$ cat config.mk
export PLATFORM = ihp-sg13g2
export DESIGN_NAME = csr_commit_queue
export DESIGN_NICKNAME = d
export VERILOG_FILES = /design/src/rtl/csr_commit_queue.sv
export SDC_FILE = /design/constraint.sdc
export NUM_CORES = 1
export LEC_CHECK = 0
export BUFFER_PORTS_ARGS = -buffer_cell sg13g2_buf_2
export CORE_ASPECT_RATIO = 1.2
export CORE_MARGIN = 35
export CORE_UTILIZATION = 45
export DETAILED_ROUTE_END_ITERATION = 12
export PLACE_DENSITY_LB_ADDON = 0.3
export RECOVER_POWER = 25
export SYNTH_ARGS = -nofsm -noshare
export SYNTH_HDL_FRONTEND = slang
export SYNTH_SLANG_ARGS = --single-unit
$ cat constraint.sdc
create_clock -name clk_i -period 2.41 [get_ports clk_i]
set_input_delay 0.1205 -clock clk_i [delete_from_list [all_inputs] [get_ports clk_i]]
set_output_delay 0.1205 -clock clk_i [all_outputs]
set_load 0.03 [all_outputs]
$ cat src/rtl/csr_commit_queue.sv
// Multi-lane CSR commit buffer: compacts live commit lanes into an in-order FIFO,
// coalesces consecutive fflag-only records and drains one record per cycle.
module csr_commit_queue #(
    parameter int unsigned XLEN     = 64,
    parameter int unsigned CHANNELS = 2,
    parameter int unsigned DEPTH    = 4
) (
    input  logic                     clk_i,
    input  logic                     arst_n_i,
    input  logic [CHANNELS-1:0]      in_valid_i,
    input  logic [CHANNELS*XLEN-1:0] in_csrdata_i,
    input  logic [CHANNELS*12-1:0]   in_csrindex_i,
    input  logic [CHANNELS-1:0]      in_csren_i,
    input  logic [CHANNELS-1:0]      in_mret_i,
    input  logic [CHANNELS-1:0]      in_sret_i,
    input  logic [CHANNELS*5-1:0]    in_fflag_i,
    input  logic [CHANNELS-1:0]      in_fflagen_i,
    output logic                     in_ready_o,
    output logic                     out_valid_o,
    output logic [XLEN-1:0]          out_csrdata_o,
    output logic [11:0]              out_csrindex_o,
    output logic                     out_csren_o,
    output logic                     out_mret_o,
    output logic                     out_sret_o,
    output logic                     out_fflagen_o,
    output logic [4:0]               out_fflag_o,
    input  logic                     out_ready_i,
    output logic                     empty_o
);

    localparam int unsigned PW = (DEPTH > 1) ? $clog2(DEPTH) : 1;
    localparam int unsigned CW = $clog2(DEPTH + 1);

    typedef struct packed {
        logic            valid;
        logic            csren;
        logic            mret;
        logic            sret;
        logic            fflagen;
        logic [4:0]      fflag;
        logic [11:0]     index;
        logic [XLEN-1:0] data;
    } entry_t;

    entry_t          mem_q [DEPTH];
    entry_t          mem_d [DEPTH];
    logic [PW-1:0]   rptr_q, rptr_d;
    logic [PW-1:0]   wptr_q, wptr_d;
    logic [CW-1:0]   count_q, count_d;
    logic [CW-1:0]   alloc;
    logic [PW-1:0]   prev_slot;
    logic            prev_ff;
    logic            pop;
    logic            live;
    logic            rec_ff;
    entry_t          rec;
    entry_t          head;

    function automatic logic [PW-1:0] ptr_inc(input logic [PW-1:0] p);
        return (p == PW'(DEPTH - 1)) ? '0 : p + PW'(1);
    endfunction

    function automatic logic [PW-1:0] ptr_dec(input logic [PW-1:0] p);
        return (p == '0) ? PW'(DEPTH - 1) : p - PW'(1);
    endfunction

    function automatic logic fflag_only(input entry_t e);
        return e.fflagen & ~e.csren & ~e.mret & ~e.sret;
    endfunction

    assign head        = mem_q[rptr_q];
    assign in_ready_o  = (count_q <= CW'(DEPTH - CHANNELS));
    assign empty_o     = (count_q == '0);
    assign out_valid_o = head.valid;

    // Idle fields read as zero so a stale slot never leaks onto the bus
    always_comb begin
        out_csrdata_o  = '0;
        out_csrindex_o = '0;
        out_csren_o    = 1'b0;
        out_mret_o     = 1'b0;
        out_sret_o     = 1'b0;
        out_fflagen_o  = 1'b0;
        out_fflag_o    = '0;
        if (head.valid) begin
            out_csrdata_o  = head.data;
            out_csrindex_o = head.index;
            out_csren_o    = head.csren;
            out_mret_o     = head.mret;
            out_sret_o     = head.sret;
            out_fflagen_o  = head.fflagen;
            out_fflag_o    = head.fflag;
        end
    end

    // Pop head, then walk lanes oldest-first, merging fflag-only records into the previous one
    always_comb begin
        mem_d     = mem_q;
        rptr_d    = rptr_q;
        wptr_d    = wptr_q;
        alloc     = '0;
        live      = 1'b0;
        rec_ff    = 1'b0;
        rec       = '0;
        pop       = head.valid & out_ready_i;
        prev_slot = ptr_dec(wptr_q);
        // The tail is off-limits for merging when it is the head leaving this cycle
        prev_ff   = (count_q != '0) && fflag_only(mem_q[prev_slot])
                    && !(pop && (count_q == CW'(1)));

        if (pop) begin
            mem_d[rptr_q].valid = 1'b0;
            rptr_d              = ptr_inc(rptr_q);
        end

        for (int l = 0; l < int'(CHANNELS); l++) begin
            rec.valid   = 1'b1;
            rec.csren   = in_csren_i[l];
            rec.mret    = in_mret_i[l];
            rec.sret    = in_sret_i[l] & ~in_mret_i[l];
            rec.fflagen = in_fflagen_i[l];
            rec.fflag   = in_fflag_i[l*5 +: 5];
            rec.index   = in_csrindex_i[l*12 +: 12];
            rec.data    = in_csrdata_i[l*XLEN +: XLEN];
            rec_ff      = fflag_only(rec);
            live        = in_valid_i[l] & in_ready_o
                          & (rec.csren | rec.mret | rec.sret | rec.fflagen);
            if (live) begin
                if (rec_ff && prev_ff) begin
                    mem_d[prev_slot].fflag = mem_d[prev_slot].fflag | rec.fflag;
                end else begin
                    mem_d[wptr_d] = rec;
                    prev_slot     = wptr_d;
                    wptr_d        = ptr_inc(wptr_d);
                    alloc         = alloc + CW'(1);
                    prev_ff       = rec_ff;
                end
            end
        end

        count_d = count_q + alloc - CW'(pop);
    end

    always_ff @(posedge clk_i or negedge arst_n_i) begin
        if (!arst_n_i) begin
            rptr_q  <= '0;
            wptr_q  <= '0;
            count_q <= '0;
            for (int i = 0; i < int'(DEPTH); i++) begin
                mem_q[i] <= '0;
            end
        end else begin
            rptr_q  <= rptr_d;
            wptr_q  <= wptr_d;
            count_q <= count_d;
            for (int i = 0; i < int'(DEPTH); i++) begin
                mem_q[i] <= mem_d[i];
            end
        end
    end

endmodule
==> impl_metrics.tcl, run 1 <==
set metrics [dict create \
    min_path_type "input pin to register" \
    grt_pass1_wl_um 140000 \
    worstPathArrival_ns 2.20 \
    ant_nets 0 \
    coreArea_mm2 0.0792 \
    io_pins 263 \
    synth_cell_types 40 \
    die_w_um 329 \
    tns_ns 0 \
    max-clock-path-buffers 3 \
    drive_gt1_share_pct 17.1 \
    critPathMaxFanout 7 \
    endpoint_kind "output port" \
    fin_ws_ns 0.0878 \
    rows 81 \
    worstPathCellList "buf_1 > buf_1 > buf_1 > buf_1 > mux4_1 > and2_1 > buf_2" \
    startpoint "rptr_q[0]" \
    period_needed_ns 2.32 \
    syn_to_final_growth_pct 13.7 \
    drc 0 \
    rsz0062_at_grt "no" \
    cts_buffers 53 \
    regArea_mm2 0.0172 \
    synthesis.nets 2126 \
    cap_violations 0 \
    min_to "mem_q[278]" \
    drt_wl_total_um 96500 \
    viasPerCell 7.21 \
    synth_seq_cells 351 \
    crit_type "register to output port" \
    place_ws_ns 0.107 \
    avgSynthCellArea_um2 18.5 \
    fmax_mhz 431 \
    worstRegToRegCells 11 \
    diodes 0 \
    r2r_end "mem_q[230]" \
    via_count 17209 \
    synthesis.area_mm2 0.0362 \
    tightestPinTransition_ns 0.406 \
    die-area_mm2 0.125 \
    yosysWarningCount 1 \
    grt_pass1_vias 17810 \
    cp_top_family "buffers and inverters" \
    path_depth 7 \
    finalHoldViolations 0 \
    clk-insertion-delay-late_ns 0.28 \
    clockRootBuffer "buf_16" \
    numClockSinks 351 \
    initial_core_util_pct 45.7 \
    timing.hold.ws_ns 0.0615 \
    fillCellCount 4325 \
    nets 2560 \
    drt_iter0_drc 1191 \
    status "finished, final reports clean" \
    drt_pass1_iterations 5 \
    hp-start "in_csrdata_i[84]" \
    setup_viol_count_final 0 \
    leakage_nw 2660 \
    grt_overflow_total 0 \
    multi_input_area_mm2 0.0162 \
    required_ns 2.29 \
    max_stage_delay_ns 0.35 \
    wire_per_inst_um 40.4 \
    final_util_pct 51.9 \
    grt_antenna_before_repair 0 \
    finalClockSkew_ns 0.00787 \
    crit_path_frequent_cell "buf_1" \
    worstReg2RegStart "wptr_q[1]" \
    powerDensity_mw_per_mm2 724 \
    period_share_pct 96.4 \
    die_h_um 381 \
    globalplace.congestion 0.592 \
    maxSlewViolCount 0 \
    grt_usage_pct 9.74 \
    drv_fanout 0 \
    syn_inst 1951 \
    reg2reg_slack_ns 0.11 \
    startpoint_type "register" \
    ys_seq_area_share_pct 47.6 \
    crit_path_top_delay_cell "buf_1" \
    htree_levels 3 \
    critPathBufInv 5 \
    io_buffers 262 \
    cts_tree "built" \
    clkTransAtPathRegs_ns 0.02 \
    hold_path_depth 3 \
    dpl.hpwl_um 75600 \
    maxSlewHeadroom_pct 83.8 \
    vdd_drop_max_uv 13400 \
    grt_max_degree 9 \
    taps 0 \
]
## what timing repair did
action / 4_1_cts / 5_1_grt
hold buffers: 0 / 1
gates resized for setup: 2 / 5
gates cloned: 0 / 0
endpoints found under the setup margin: 10 / 78
endpoints found under the hold margin: 0 / 1
setup buffers: 0 / 1
pin swaps: 0 / 1
## routing by layer
| metal | share of wire, % | track usage, % | routed length, um | up-vias |
|---|---|---|---|---|
| Metal2 | 44 | 21.1 | 42600 | 8330 |
| Metal5 | 0.18 | 0 | 169 | - |
| Metal1 | - | - | - | 8219 |
| Metal4 | 4.4 | 0.311 | 4290 | 15 |
| Metal3 | 51 | 17.8 | 49500 | 645 |
## sequential cells by signal, indices dropped and copies added (netlist names)
name and count:
count_q 3, mem_q 344, rptr_q 2, wptr_q 2
## stage by stage
step | cell area [um2] | std cells | power [mW]
2_1_floorplan | 36200 | 1951 | 21.1
3_3_place_gp | 38500 | 2328 | 24.3
3_5_place_dp | 38500 | 2328 | 24.5
4_1_cts | 41100 | 2386 | 29.7
5_1_grt | 41100 | 2388 | 31.1
6_report | 41100 | 2388 | 29.8
## synthesized netlist by cell type, drive strengths merged
library cell,count,area [um2]
a21o,15,192
a21oi,25,243
a221oi,12,174
a22oi,280,3040
and2,111,1010
and3,5,63.5
and4,8,116
buf,201,2620
dfrbpq,351,17200
inv,30,163
mux2,151,2740
mux4,86,3280
nand2,516,3750
nand2b,8,78.0
nand3,13,118
nand3b,4,50.8
nand4,18,196
nor2,24,189
nor2b,6,65.3
nor3,17,161
nor4,3,43.5
o21ai,52,472
or2,3,27.2
or3,2,25.4
or4,2,29.0
xnor2,7,102
xor2,1,14.5
## report_power, final
part           switching (mW)  total, mW  internal [mW]
sequential               1.02       12.8           11.8
clock                    1.79       5.23           3.44
combinational            6.41       11.8           5.35
## cell usage in the layout, fill, tap and decap left out, types with 13 or more instances in the layout
cell,instances
a21oi_1,21
nand4_1,18
a21o_1,14
mux4_1,86
nand3_1,13
nor3_1,16
nand2_1,514
a22oi_1,280
buf_2,312
o21ai_1,52
nor2_1,19
inv_1,31
buf_16,57
dfrbpq_1,351
mux2_1,149
and2_1,110
buf_1,249
## kinds of logic (layout without fill, tap and decap cells)
| logic type | after synthesis | count (layout) | share of synthesized area [%] |
|---|---|---|---|
| mux | 237 | 237 | 16.6 |
| compound gates | 384 | 384 | 11.4 |
| buf+inv | 231 | 668 | 7.71 |
| simple gates | 740 | 740 | 16.4 |
| flops | 351 | 351 | 47.6 |
| xor+xnor | 8 | 8 | 0.321 |
## area by class of cell
type	count	share of cell area [%]
sequential	351	41.8
multi-input combinational	1369	39.4
timing repair buffer	580	12.1
clock buffer	57	6.29
inverter	30	0.397
clock inverter	1	0.0132
## worst max-delay path by stage
stage	endpoint
2_1_floorplan	mem_q[334]
3_3_place_gp	mem_q[232]
3_5_place_dp	mem_q[232]
4_1_cts	out_csrdata_o[40]
5_1_grt	out_csrdata_o[63]
6_report	out_csrdata_o[63]
## worst register-to-register path, stage by stage, from the launching register on
cell and delay [ns]:
dfrbpq_1 0.24, buf_1 0.20, mux4_1 0.22, nand4_1 0.21, o21ai_1 0.17, buf_2 0.14, buf_1 0.18, nor2_2 0.14
buf_1 0.24, buf_1 0.24, a22oi_1 0.15, nand2_1 0.07
Power figures use the tool's default switching activity.
==> run 2: changes to the inputs <==
Settings changed: BUFFER_PORTS_ARGS -buffer_cell sg13g2_buf_2 to unset, CORE_UTILIZATION 45 to 50, DONT_BUFFER_PORTS set to 1.
==> impl_metrics.tcl, run 2 (synthesis results as in run 1) <==
set metrics [dict create \
    drc 0 \
    worstPathArrival_ns 2.45 \
    viasPerCell 7.54 \
    drv_fanout 0 \
    tightestPinTransition_ns 0.604 \
    taps 0 \
    clockRootBuffer "buf_16" \
    layout_common_cells "514 x nand2_1, 351 x dfrbpq_1, 280 x a22oi_1" \
    metal3_length_um 46500 \
    maxSlewViolCount 0 \
    fin_ws_ns 0.122 \
    cts_tree "built" \
    io_pins 263 \
    r2r_end "mem_q[45]" \
    worstReg2RegStart "rptr_q[1]" \
    final_common_cell "nand2_1" \
    max-clock-path-buffers 3 \
    reg_top3 "mem_q x344, count_q x3" \
    coreArea_mm2 0.0714 \
    period_needed_ns 2.29 \
    die-area_mm2 0.115 \
    reg2reg_slack_ns 0.12 \
    htree_levels 3 \
    nets 2410 \
    die_w_um 316 \
    tns_ns 0 \
    powerDensity_mw_per_mm2 705 \
    regMostFlops "mem_q" \
    die_h_um 365 \
    grt_pass1_wl_um 138000 \
    grt_max_degree 352 \
    initial_core_util_pct 50.7 \
    critPathMaxFanout 8 \
    worstRegToRegCells 11 \
    rows 77 \
    status "finished, final reports clean" \
    required_ns 2.58 \
    min_path_type "input pin to async pin" \
    drive_gt1_share_pct 7.02 \
    grt_overflow_total 0 \
    startpoint_type "register" \
    drt-metal2-wl_um 44800 \
    rsz0062_at_grt "no" \
    place_ws_ns 0.173 \
    finalPower_mw 29.2 \
    via_count 16892 \
    clkTransAtPathRegs_ns 0.03 \
    finalHoldViolations 0 \
    maxSlewHeadroom_pct 75.9 \
    grt_pass1_vias 17064 \
    leakage_nw 2210 \
    wire_per_inst_um 42.7 \
    period_share_pct 94.9 \
    ant_nets 0 \
    vdd_drop_max_uv 9710 \
    syn_to_final_growth_pct 14.5 \
    wl_metal4_um 4260 \
    io_buffers 0 \
    grt_antenna_before_repair 0 \
    grt_usage_pct 10.5 \
    finalClockSkew_ns 0.0117 \
    endpoint_kind "register" \
    globalplace.congestion 0.562 \
    cts_buffers 53 \
    clk-insertion-delay-late_ns 0.29 \
    drt_iter0_drc 1266 \
    drt_pass1_iterations 5 \
    setup_viol_count_final 0 \
    largest_reg_flops 344 \
    cap_violations 0 \
    fmax_mhz 437 \
    drt_wl_total_um 95700 \
    dpl.hpwl_um 67700 \
    crit_type "register to register" \
    numClockSinks 351 \
    final_util_pct 58.0 \
]
run 2: area by class of cell:
cell class,count,area (um2)
sequential,351,17200
multi-input combinational,1369,16200
fill,3549,30000
timing repair buffer,430,5250
clock buffer,57,2590
antenna,2,10.9
clock inverter,1,5.44
inverter,30,163
run 2: power breakdown:
part | total (mW) | internal [mW] | switching, mW
Clock | 5.24 | 3.44 | 1.80
Combinational | 11.1 | 5.02 | 6.12
Sequential | 12.8 | 11.8 | 1.03
run 2: worst max path at each step:
stage	from	to	depth (start not counted)
2_1_floorplan	wptr_q[1]	mem_q[334]	15
3_3_place_gp	count_q[0]	mem_q[243]	11
3_5_place_dp	rptr_q[1]	mem_q[31]	10
4_1_cts	rptr_q[1]	mem_q[54]	10
5_1_grt	wptr_q[0]	mem_q[209]	12
6_report	rptr_q[1]	mem_q[45]	11
run 2: critical path, cell delays in order, from the launching register on:
cell and delay (ns):
dfrbpq_1 0.26, mux2_2 0.17, nand4_1 0.22, and4_2 0.21
a21oi_2 0.19, xnor2_1 0.19, and2_1 0.17, buf_8 0.12
buf_2 0.15, a22oi_1 0.07, dlygate4sd3_1 0.39, nand2_1 0.04
run 2: through the flow:
step	area [um2]	hold slack, ns	instances
after detailed placement	35800	0.242	1992
after global placement	35800	0.243	1992
after floorplan	36200	0.218	1951
after global routing	41400	0.00319	2238
final	41400	0.0355	2240
after CTS	41300	0.000539	2229
run 2: repair_timing:
action                                  CTS  global route
hold buffers                            179             1
hold endpoints to repair                335             1
resized for setup                         5            11
pin swaps                                 0             6
gates cloned                              0             0
setup buffers                             0             8
endpoints found under the setup margin   16            39
run 2: per-layer routing:
metal | vias up | GRT usage, % | share of wire [%]
Metal1 | 7912 | - | -
Metal3 | 685 | 18.1 | 49
Metal4 | 25 | 0.198 | 4.4
Metal5 | - | 0 | 0.16
Metal2 | 8270 | 24.2 | 47
==> run 3: changes to the inputs <==
Settings changed: ABC_AREA set to 1, PLACE_DENSITY set to 0.68, PLACE_DENSITY_LB_ADDON 0.3 to unset.
==> impl_metrics.tcl, run 3 <==
set metrics [dict create \
    drt_wl_total_um 97300 \
    dpl.hpwl_um 70700 \
    yosysWarningCount 1 \
    cts_buffers 53 \
    drc 0 \
    worstPathArrival_ns 2.42 \
    drt-metal2-wl_um 45000 \
    synthFlopType "dfrbpq_1" \
    placed_area_mm2 0.0343 \
    finalClockSkew_ns 0.00544 \
    synthesis.nets 2419 \
    grt_antenna_before_repair 0 \
    die_h_um 356 \
    largest_reg_flops 344 \
    final_common_cell "a22oi_1" \
    wl_metal4_um 5750 \
    status "finished, final reports clean" \
    crit_type "register to register" \
    globalplace.congestion 0.566 \
    powerDensity_mw_per_mm2 697 \
    io_pins 263 \
    critPathMaxFanout 8 \
    taps 0 \
    grt_usage_pct 11.1 \
    die_w_um 308 \
    maxSlewViolCount 0 \
    fillCellCount 3404 \
    required_ns 2.55 \
    ys_seq_area_share_pct 50.5 \
    avgSynthCellArea_um2 15.2 \
    initial_core_util_pct 51.1 \
    vdd_drop_max_uv 13300 \
    reg_top3 "mem_q x344, count_q x3" \
    synth_cell_types 28 \
    wire_per_inst_um 37.7 \
    metal3_length_um 46400 \
    grt_pass1_wl_um 142000 \
    syn_inst 2244 \
    max-clock-path-buffers 3 \
    clockRootBuffer "buf_16" \
    stdcell_count 2580 \
    cap_violations 0 \
    regMostFlops "mem_q" \
    rsz0062_at_grt "yes" \
    switchingPower_mw 9.36 \
    drt_iter0_drc 1608 \
    diodes 0 \
    yosys.area.top_type "dfrbpq_1" \
    cellInternalPower_mw 18.3 \
    drive_gt1_share_pct 8.14 \
    grt_pass1_vias 18331 \
    drt_pass1_iterations 4 \
    htree_levels 3 \
    synthesis.area_mm2 0.0341 \
    synth_top_area_share_pct 50.5 \
    coreArea_mm2 0.0666 \
    timing.hold.ws_ns 0.0140 \
    finalHoldViolations 0 \
    period_needed_ns 2.28 \
    synthTopCellsByCount "423 x a22oi_1, 351 x dfrbpq_1, 310 x nand2_1" \
    startpoint_type "register" \
    via_count 18668 \
    clk-insertion-delay-late_ns 0.27 \
    netSwitchingFraction_pct 33.8 \
    fmax_mhz 438 \
    clkPwrFrac_pct 18.9 \
    synth.most_common_cell "a22oi_1" \
    netlist_top_cells_area "dfrbpq_1 51%, a22oi_1 13%, o21ai_1 7.5%" \
    reg2reg_slack_ns 0.13 \
    design_area_mm2 0.0398 \
    clkTransAtPathRegs_ns 0.03 \
    min_path_type "input pin to async pin" \
    layout_common_cells "423 x a22oi_1, 351 x dfrbpq_1, 310 x nand2_1" \
    drv_fanout 0 \
    viasPerCell 7.24 \
    power_frac_seq_pct 46.7 \
    nets 2752 \
    p_comb_share_pct 34.4 \
    final_util_pct 59.7 \
    setup_viol_count_final 0 \
    period_share_pct 94.8 \
    grt_max_degree 352 \
    cts_tree "built" \
    rows 74 \
    ant_nets 0 \
    tightestPinTransition_ns 0.613 \
    place_inst 2351 \
    die-area_mm2 0.110 \
    maxSlewHeadroom_pct 75.6 \
    numClockSinks 351 \
    syn_to_final_growth_pct 16.8 \
    synth_seq_cells 351 \
    endpoint_kind "register" \
    finalPower_mw 27.7 \
    io_buffers 0 \
    leakage_nw 1960 \
    grt_overflow_total 0 \
]
==> run 3: cell types whose count changed after synthesis, sizes merged, moves of 10 or more <==
cell    delta
mux2     -151
a22oi    +143
and2     -111
buf       -14
a21oi    +117
a221oi    -12
nand2    -191
mux4      -86
nand4     -18
nor2      +61
o21ai    +231
inv      +282
nand3     +77
a21o      -10
==> run 3: worst paths after layout <==
check                                   start         end  cells after the start
worst max-delay path                wptr_q[0]  mem_q[342]                     17
worst min-delay path                 arst_n_i   mem_q[30]                      0
worst max register to register      wptr_q[0]  mem_q[342]                     17
worst min register to register      mem_q[85]   mem_q[85]                      2
max in group asynchronous            arst_n_i  mem_q[165]                      0
min in group clk_i              in_fflag_i[9]   mem_q[80]                      4
==> run 3: power groups by stage <==
stage	Combinational [mW]	Clock, mW	Sequential (mW)
final	9.52	5.24	12.9
after global routing	10.4	5.44	13.1
after CTS	9.27	5.23	12.9
after detailed placement	9.00	0	12.9
after global placement	8.79	0	12.9
after floorplan	6.63	0	12.6
==> run 3: timing repair <==
| action | CTS | global route |
|---|---|---|
| gates resized for setup | 2 | 31 |
| hold buffers | 163 | 0 |
| endpoints found under the hold margin | 333 | 0 |
| endpoints found under the setup margin | 80 | 297 |
| pin swaps | 1 | 2 |
| setup buffers | 1 | 7 |
==> run 3: layer usage <==
metal,vias to the layer above,share of wire (%),global-route usage (%)
Metal5,-,0.15,0.0157
Metal4,18,5.9,0.367
Metal3,935,48,19.0
Metal2,9017,46,25.7
Metal1,8698,-,-
==> run 3: final cells by class <==
type,count,area (um2),area share [%]
Inverter,312,1740,4.38
Clock inverter,1,5.44,0.0137
Sequential cell,351,17200,43.2
Timing Repair Buffer,465,5300,13.3
Multi-Input combinational cell,1394,12900,32.5
Clock buffer,57,2590,6.50
==> run 3: cell families after synthesis <==
kind of cell / Yosys count / share of synthesized area (%)
buf+inv: 499 / 11.7
simple gates: 533 / 12.4
xor+xnor: 8 / 0.341
compound gates: 853 / 25.0
flops: 351 / 50.5
==> run 3: worst max-delay path, stage by stage, from the launching register on <==
cell and delay (ns):
dfrbpq_1 0.31, nand2_2 0.16, inv_2 0.07, nor2_2 0.05, nand3_1 0.04, nand2_1 0.07, nor2_2 0.08, nand3_1 0.19
nand2_2 0.13, nand2_2 0.10, nand2_2 0.08, nand2_2 0.12, nor2_2 0.17, buf_1 0.12, buf_4 0.15, buf_1 0.16
a22oi_1 0.09, o21ai_1 0.06
==> run 3: metrics by stage <==
| step | setup TNS (ns) | setup WS [ns] |
|---|---|---|
| after CTS | 0 | 0.0289 |
| after global routing | -1.20 | -0.0508 |
| after detailed placement | -10.99 | -0.210 |
| after floorplan | 0 | 0.453 |
| final | 0 | 0.125 |
| after global placement | -4.49 | -0.108 |
